<file path="src/rtl/regfile_wb_ctrl.sv">
// LC-3 register-file write-back controller: hazard scoreboard, issue stall and write-port arbitration.
// Optional define REGFILE_WB_BYPASS_EN lets a register cleared this cycle count as free for issue.
module regfile_wb_ctrl #(
  parameter int LOAD_DEPTH = 2
) (
  input  logic       CLK,
  input  logic       RST_N,
  input  logic       ISSUE_VALID,
  output logic       ISSUE_READY,
  input  logic [1:0] ISSUE_KIND,
  input  logic [2:0] ISSUE_RD,
  input  logic [2:0] ISSUE_RS1,
  input  logic [2:0] ISSUE_RS2,
  input  logic       ISSUE_USES_RS2,
  input  logic       MEM_VALID,
  output logic       MEM_ACK,
  output logic       RD_LE,
  output logic       REG_Control,
  output logic [2:0] WB_RD,
  output logic [7:0] BUSY,
  output logic       PROTO_ERR
);

  localparam int PTR_W = (LOAD_DEPTH > 1) ? $clog2(LOAD_DEPTH) : 1;
  localparam int CNT_W = $clog2(LOAD_DEPTH + 1);
  localparam logic [PTR_W-1:0] PTR_LAST = PTR_W'(LOAD_DEPTH - 1);
  localparam logic [CNT_W-1:0] CNT_FULL = CNT_W'(LOAD_DEPTH);

  logic [7:0]       busy_q, busy_d;
  logic             alu_v_q, alu_v_d;
  logic [2:0]       alu_rd_q, alu_rd_d;
  logic [2:0]       fifo_q [LOAD_DEPTH];
  logic [2:0]       fifo_d [LOAD_DEPTH];
  logic [PTR_W-1:0] rd_ptr_q, rd_ptr_d;
  logic [PTR_W-1:0] wr_ptr_q, wr_ptr_d;
  logic [CNT_W-1:0] cnt_q, cnt_d;
  logic             proto_err_q, proto_err_d;

  logic       fifo_empty_s, fifo_full_s;
  logic       load_wr_s, push_s, accept_s;
  logic       is_alu_s, is_load_s;
  logic [2:0] head_s;
  logic [7:0] clr_mask_s, set_mask_s, busy_chk_s;

  assign fifo_empty_s = (cnt_q == {CNT_W{1'b0}});
  assign fifo_full_s  = (cnt_q == CNT_FULL);
  assign head_s       = fifo_q[rd_ptr_q];
  assign is_alu_s     = (ISSUE_KIND == 2'b01);
  assign is_load_s    = (ISSUE_KIND == 2'b10);
  // ALU owns the port whenever its stage is occupied; loads wait.
  assign load_wr_s    = MEM_VALID & ~fifo_empty_s & ~alu_v_q;

  // Write-port drive and the set of scoreboard bits retired this cycle
  always_comb begin
    RD_LE       = 1'b0;
    REG_Control = 1'b0;
    WB_RD       = 3'd0;
    MEM_ACK     = 1'b0;
    clr_mask_s  = 8'h00;
    if (alu_v_q) begin
      RD_LE      = 1'b1;
      WB_RD      = alu_rd_q;
      clr_mask_s = 8'h01 << alu_rd_q;
    end else if (load_wr_s) begin
      RD_LE       = 1'b1;
      REG_Control = 1'b1;
      WB_RD       = head_s;
      MEM_ACK     = 1'b1;
      clr_mask_s  = 8'h01 << head_s;
    end else begin
      RD_LE = 1'b0;
    end
  end

`ifdef REGFILE_WB_BYPASS_EN
  assign busy_chk_s = busy_q & ~clr_mask_s;
`else
  assign busy_chk_s = busy_q;
`endif

  // Issue hazard check: RAW on sources, WAW on destination, load FIFO space
  always_comb begin
    ISSUE_READY = 1'b1;
    if (busy_chk_s[ISSUE_RS1]) begin
      ISSUE_READY = 1'b0;
    end else if (ISSUE_USES_RS2 && busy_chk_s[ISSUE_RS2]) begin
      ISSUE_READY = 1'b0;
    end else if ((is_alu_s || is_load_s) && busy_chk_s[ISSUE_RD]) begin
      ISSUE_READY = 1'b0;
    end else if (is_load_s && fifo_full_s) begin
      ISSUE_READY = 1'b0;
    end else begin
      ISSUE_READY = 1'b1;
    end
  end

  assign accept_s = ISSUE_VALID & ISSUE_READY;
  assign push_s   = accept_s & is_load_s;

  // Next-state: scoreboard, ALU stage, load FIFO and protocol error
  always_comb begin
    set_mask_s  = 8'h00;
    alu_v_d     = 1'b0;
    alu_rd_d    = 3'd0;
    rd_ptr_d    = rd_ptr_q;
    wr_ptr_d    = wr_ptr_q;
    cnt_d       = cnt_q;
    fifo_d      = fifo_q;
    proto_err_d = proto_err_q | (MEM_VALID & fifo_empty_s);

    if (accept_s && (is_alu_s || is_load_s)) begin
      set_mask_s = 8'h01 << ISSUE_RD;
    end else begin
      set_mask_s = 8'h00;
    end
    // Set after clear so a bypassed re-issue keeps its bit
    busy_d = (busy_q & ~clr_mask_s) | set_mask_s;

    if (accept_s && is_alu_s) begin
      alu_v_d  = 1'b1;
      alu_rd_d = ISSUE_RD;
    end else begin
      alu_v_d  = 1'b0;
      alu_rd_d = 3'd0;
    end

    if (push_s) begin
      fifo_d[wr_ptr_q] = ISSUE_RD;
      wr_ptr_d = (wr_ptr_q == PTR_LAST) ? {PTR_W{1'b0}} : wr_ptr_q + {{(PTR_W-1){1'b0}}, 1'b1};
    end else begin
      wr_ptr_d = wr_ptr_q;
    end

    if (load_wr_s) begin
      rd_ptr_d = (rd_ptr_q == PTR_LAST) ? {PTR_W{1'b0}} : rd_ptr_q + {{(PTR_W-1){1'b0}}, 1'b1};
    end else begin
      rd_ptr_d = rd_ptr_q;
    end

    case ({push_s, load_wr_s})
      2'b10:   cnt_d = cnt_q + {{(CNT_W-1){1'b0}}, 1'b1};
      2'b01:   cnt_d = cnt_q - {{(CNT_W-1){1'b0}}, 1'b1};
      default: cnt_d = cnt_q;
    endcase
  end

  // State registers
  always_ff @(posedge CLK or negedge RST_N) begin
    if (!RST_N) begin
      busy_q      <= 8'h00;
      alu_v_q     <= 1'b0;
      alu_rd_q    <= 3'd0;
      rd_ptr_q    <= {PTR_W{1'b0}};
      wr_ptr_q    <= {PTR_W{1'b0}};
      cnt_q       <= {CNT_W{1'b0}};
      proto_err_q <= 1'b0;
      for (int i = 0; i < LOAD_DEPTH; i++) begin
        fifo_q[i] <= 3'd0;
      end
    end else begin
      busy_q      <= busy_d;
      alu_v_q     <= alu_v_d;
      alu_rd_q    <= alu_rd_d;
      rd_ptr_q    <= rd_ptr_d;
      wr_ptr_q    <= wr_ptr_d;
      cnt_q       <= cnt_d;
      proto_err_q <= proto_err_d;
      fifo_q      <= fifo_d;
    end
  end

  assign BUSY      = busy_q;
  assign PROTO_ERR = proto_err_q;

endmodule

</file>
<file path="config.mk">
export PLATFORM = asap7
export DESIGN_NAME = regfile_wb_ctrl
export DESIGN_NICKNAME = d
export VERILOG_FILES = /design/src/rtl/regfile_wb_ctrl.sv
export SDC_FILE = /design/constraint.sdc
export NUM_CORES = 1
export LEC_CHECK = 0
export BUFFER_PORTS_ARGS = -buffer_cell BUFx2_ASAP7_75t_R
export CORE_ASPECT_RATIO = 0.75
export CORE_UTILIZATION = 40
export CORNER = TC
export CTS_BUF_LIST = BUFx8_ASAP7_75t_R
export DETAILED_ROUTE_END_ITERATION = 10
export PLACE_DENSITY = 0.64
export SYNTH_ARGS = -nofsm -noshare
export SYNTH_HDL_FRONTEND = slang
export SYNTH_SLANG_ARGS = --single-unit
</file>
<file path="constraint.sdc">
# times in ps, capacitances in fF
create_clock -name CLK -period 590 [get_ports CLK]
set_clock_uncertainty 5 [all_clocks]
set_input_delay 147.5 -clock CLK [delete_from_list [all_inputs] [get_ports CLK]]
set_output_delay 147.5 -clock CLK [all_outputs]
set_load 1 [all_outputs]
</file>
# --- After elaboration in Yosys (flattened, before gate mapping) ---
# Cells that the tools add are included.
op_classes:
  add_sub_neg: 4
  magnitude_cmp: 6
  eq_ne: 5
  n_shift: 3
  n_mux: 29
  bitwise: 13
  n_reduce_logical: 9
op_table:
  columns: ["cell", "count"]
  rows:
  - ["8-bit two-way mux", 3]
  - ["1-bit by 3-bit left shift with 8-bit output, first input constant", 3]
  - ["3-bit two-way mux", 7]
  - ["1-bit two-way mux", 13]
  - ["3-bit by 4-bit < comparator with 1-bit output, second input constant", 3]
  - ["1-bit binary-select mux with 3-bit select", 3]
  - ["8-bit AND", 1]
  - ["8-bit inverter", 1]
  - ["8-bit bitwise OR", 1]
  - ["6-bit bitwise mux", 1]
  - ["2-bit == test, second input constant", 3]
  - ["1-bit logical AND", 6]
  - ["1-bit AND", 5]
  - ["2-bit by 1-bit == test with 1-bit output, second input constant", 2]
  - ["2-bit greater-or-equal comparator, second input constant", 2]
  - ["1-bit inverter with 2-bit output", 2]
  - ["2-bit one-hot mux with 2 select lines", 1]
  - ["3-bit demux with 1-bit select", 1]
  - ["1-bit adder, second input constant", 2]
  - ["2-bit by 1-bit adder with 2-bit output, second input constant", 1]
  - ["2-bit zero test", 1]
  - ["2-bit by 1-bit < comparator with 1-bit output, second input constant", 1]
  - ["1-bit inverter", 2]
  - ["2-bit nonzero test", 1]
  - ["other kinds (3)", 3]
word_totals:
  reg_bits: 23
  input_bits: 16
  out_inout_bits: 16
  word_cells: 78

# --- Longest topological paths before layout ---
logic_depth:
  depth_word: 10
  mapped_depth: 8
  ltp_nobuf: 6

# --- Worst setup path after synthesis ---
# Ideal clock, no wire load.
synth_path:
  path_type: "input to output"
  from: "input ISSUE_RS1[0]"
  to: "output ISSUE_READY"
  arrival_ps: 305.2
  required_time_ps: 437.5
  path_slack_ps: 132.3
  stages: 7
  path_buffers: 2
  path_cell_list: "BUFx6f > NAND2x1 > OA211x2 > AOI211x1 > OA211x2 > BUFx6f > AND2x2"
synth_between:
  elab_chain_len: 3
synth_lines:
  columns: ["element", "line", "text"]
  rows:
  - ["start, declared", "12", "input logic [2:0] ISSUE_RS1,"]
  - ["1-bit binary-select mux with 3-bit select", "84", "if (busy_chk_s[ISSUE_RS1]) begin"]
  - ["1-bit two-way mux (not written as such)", "84", null]
  - ["1-bit two-way mux", "84", null]
  - ["end, declared", "9", "output logic ISSUE_READY,"]
# Every way passes these cells. The select of a mux whose other input is x is not followed.

# --- Final worst setup path ---
layout_path:
  from: "input ISSUE_RS2[0]"
  to: "output ISSUE_READY"
layout_between:
  elab_chain_len: 5
layout_lines:
  columns: ["element", "line", "text"]
  rows:
  - ["start, declared", "13", "input logic [2:0] ISSUE_RS2,"]
  - ["1-bit binary-select mux with 3-bit select", "86", "end else if (ISSUE_USES_RS2 && busy_chk_s[ISSUE_RS2]) begin"]
  - ["1-bit two-way mux (not written as such)", "86", null]
  - ["1-bit logical AND", "86", null]
  - ["1-bit two-way mux", "86", null]
  - ["1-bit two-way mux", "84", null]
# Every way passes these cells. The select of a mux whose other input is x is not followed.

==> impl_metrics.csv <==
group,metric,value,unit
outcome,outcome,"completed",
die,fp.dieW,10.97,um
die,fp.dieH,8.724,um
detailed_routing,wl_m3,203,um
sta,max_slew.worst_pin.slew,106.4,ps
synth,syn_inst,183,
synth,synth_flop_cell,"DFFASRHQNx1",
sta,relSlewSlack,66.76,%
sta,hold_viol,0,
detailed_routing,drt-pass1-iter-count,4,
grt,grt_pass1_vias,1594,
pwr,clkPwrFrac,14.2,%
pwr,p_seq_share,37.8,%
synth,ys_types,37,
setup_path,crit_slowest_cell,"OA211x2",
cts,clkTransAtPathRegs,16,ps
detailed_routing,drt_iter0_markers,59,
setup_path,critPathKind,"in2out",
placed_design,gp_congestion,0.5705,
cts,cts_setup_buffers,0,
sta,setup_viol_count_final,0,
final_layout,final_cells,282,
final_layout,multi_input_area,13.22,um^2
sta,fin_crit_sh,86.11,%
sta,tns,0,ps
setup_path,cp_max_fo,14,
placed_design,place_area,28.08,um^2
synth,async_flop_share,100.0,%
placed_design,dpl.hpwl,407.5,um
final_layout,syn2layout_area_growth,18.80,%
die,start_util,41.77,%
pwr,p_total,226.5,uW
detailed_routing,via_per_inst,6.567,
setup_path,critPathArrivalTime,356,ps
min_path,hp-class,"reg2reg",
grt,grt_overflow_total,0,
detailed_routing,wl_m2,226,um
detailed_routing,num_vias,1852,
detailed_routing,wl_per_cell,1.777,um
cts,clock_path_buffers,2,
cts,ctsResizeCount,0,
pwr,p_int,136.6,uW
final_layout,utilization,49.62,%
synth,yosys.area.top_type_share,36.15,%
grt,grt.total_usage,6.432,%
cts,cts-root-buf,"BUFx8",
sta,rsz0062_at_grt,"false",
sta,slew_viol_final,0,
placed_design,io_buffers,31,
detailed_routing,antenna_left,0,
synth,ys_ff_latch,23,
placed_design,dp.cells,278,
synth,ys_top_cells_by_area,"DFFASRHQNx1, AND2x2, INVx1, AO21x1, AND3x1",
synth,yosysSeqAreaShare,36.15,%
final_layout,num_antenna_cells,0,
die,die-area,95.66,um^2
setup_path,critical_path_required,438,ps
cts,clock_latency,45,ps
pwr,irDropWorstVdd,1.823,mV
synth,yosys_warnings,1,
sta,max_freq,1968,MHz
cts,cts_tree,"built",
flow_run,max_cap_violations,0,
detailed_routing,drc,0,
pwr,p_leak,0.01874,uW
detailed_routing,drt-total-wl,501,um
pwr,p_sw_share,39.65,%
cts,clock-sinks,23,
pwr,comb_power_share,48.1,%
cts,h-tree-depth,1,
final_layout,ff_latch_area,8.719,um^2
final_layout,nets,251,
synth,synth_top_area_cell,"DFFASRHQNx1",
setup_path,cp-end-kind,"output pin",
setup_path,critPathLaunchType,"input port",
final_layout,fillers,306,
synth,synth_area,24.12,um^2
cts,ctsHoldBuffers,0,
setup_path,cpPeakStageDelay,53,ps
pwr,cellPowerDensity,7904,nW/um^2
die,row_count,24,
die,io_pins,32,
grt,grt_max_degree,24,
grt,grt_pass1_wl,780,um
synth,syn_area_per_cell,0.1318,um^2
detailed_routing,routed-wl-m4,55,um
final_layout,final_area,28.65,um^2
pwr,power.switching,89.79,uW
final_layout,post_route_cells_drive_above_1_share,32.91,%
die,core,57.74,um^2
setup_path,path_cells,"BUFx2 -> AND2x2 -> AO211x2 -> AO32x1 -> OA211x2 -> AND2x2 -> BUFx2",
cts,cts-buffers-inserted,3,
sta,min_period,508.0,ps
## layout make-up
type                            instances  area share, %
Clock buffer                            3          1.832
Clock inverter                          1         0.1527
Inverter                               32          5.140
Multi-Input combinational cell        121          46.16
Sequential cell                        23          30.43
Tap cell                               48          4.885
Tie cell                               23          3.511
Timing Repair Buffer                   31          7.888
## path summary, 6_finish.rpt
check,startpoint,end,slack (ps),cells past startpoint
worst max register to register,BUSY[7],BUSY[6],271,6
worst min-delay path,PROTO_ERR,PROTO_ERR,50,1
min in group asynchronous,RST_N,wr_ptr_q,110,1
worst max-delay path,ISSUE_RS2[0],ISSUE_READY,82,7
worst min register to register,PROTO_ERR,PROTO_ERR,50,1
max in group asynchronous,RST_N,BUSY[0],445,1
## logic make-up after synthesis
family / count (synthesis) / synth area share, %
and+or+nand+nor: 71 / 28.23
AOI/OAI and AO/OA: 44 / 22.61
buffers and inverters: 38 / 8.827
DFF: 23 / 36.15
xor gates and xnor gates: 5 / 3.446
adders and majority gates: 1 / 0.5441
other: 1 / 0.1814
## power by group through the flow
stage,clock network [uW],registers [uW],logic [uW]
after floorplan,0,81.4,89.0
after global placement,0,86.5,109
after detailed placement,0,86.5,109
after CTS,32.8,85.4,110
after global routing,34.4,86.8,115
final,32.2,85.5,109
## cell usage in the layout, fill, tap and decap left out, types with 7 or more instances in the layout
| cell type | instances |
|---|---|
| BUFx2 | 31 |
| INVx1 | 28 |
| DFFASRHQNx1 | 23 |
| TIEHIx1 | 23 |
| AND2x2 | 14 |
| AO21x1 | 12 |
| NAND2x1 | 10 |
| AND3x1 | 10 |
| AND4x1 | 8 |
| NOR2x1 | 8 |
| OR3x1 | 7 |
## state kept, by name (all words and copies together), names as in the netlist
register	count
PROTO_ERR	1
alu_v_q	1
wr_ptr_q	1
fifo_q	6
cnt_q	2
rd_ptr_q	1
alu_rd_q	3
BUSY	8
## Yosys cell counts (2+ instances only)
library cell,instances
BUFx2,3
BUFx6f,3
OR3x1,7
INVx2,5
AO32x2,5
AOI211x1,4
OAI21x1,2
OA21x2,2
DFFASRHQNx1,23
OR4x1,6
OA211x2,6
AND2x2,14
AO211x2,2
INVx1,27
AND3x1,10
NAND3x1,2
XNOR2x2,2
AOI21x1,5
AO21x1,12
NAND2x1,10
XNOR2x1,2
AND5x1,2
AND4x1,8
NOR2x1,8
## metrics by stage
step           worst slack (ps)  hold slack, ps
5_1_grt                   79.11           53.45
3_5_place_dp              85.52           51.95
2_1_floorplan             132.3           48.50
4_1_cts                   84.88           51.59
6_report                  81.96           50.29
3_3_place_gp              85.10           50.66
## worst max-delay path: cells and delay by family
family | cells | cell delay (ps)
compound gates | 3 | 106
simple gates | 2 | 56
buf+inv | 2 | 40
## metal layers
layer	up-vias	share of wire (%)	track usage, %
M7	-	0	0
M6	0	0	0
M5	0	3.0	1.639
M4	17	11	1.743
M3	129	41	10.13
M2	993	45	18.08
M1	713	-	-
No activity file was read; power rests on OpenSTA's default activity.
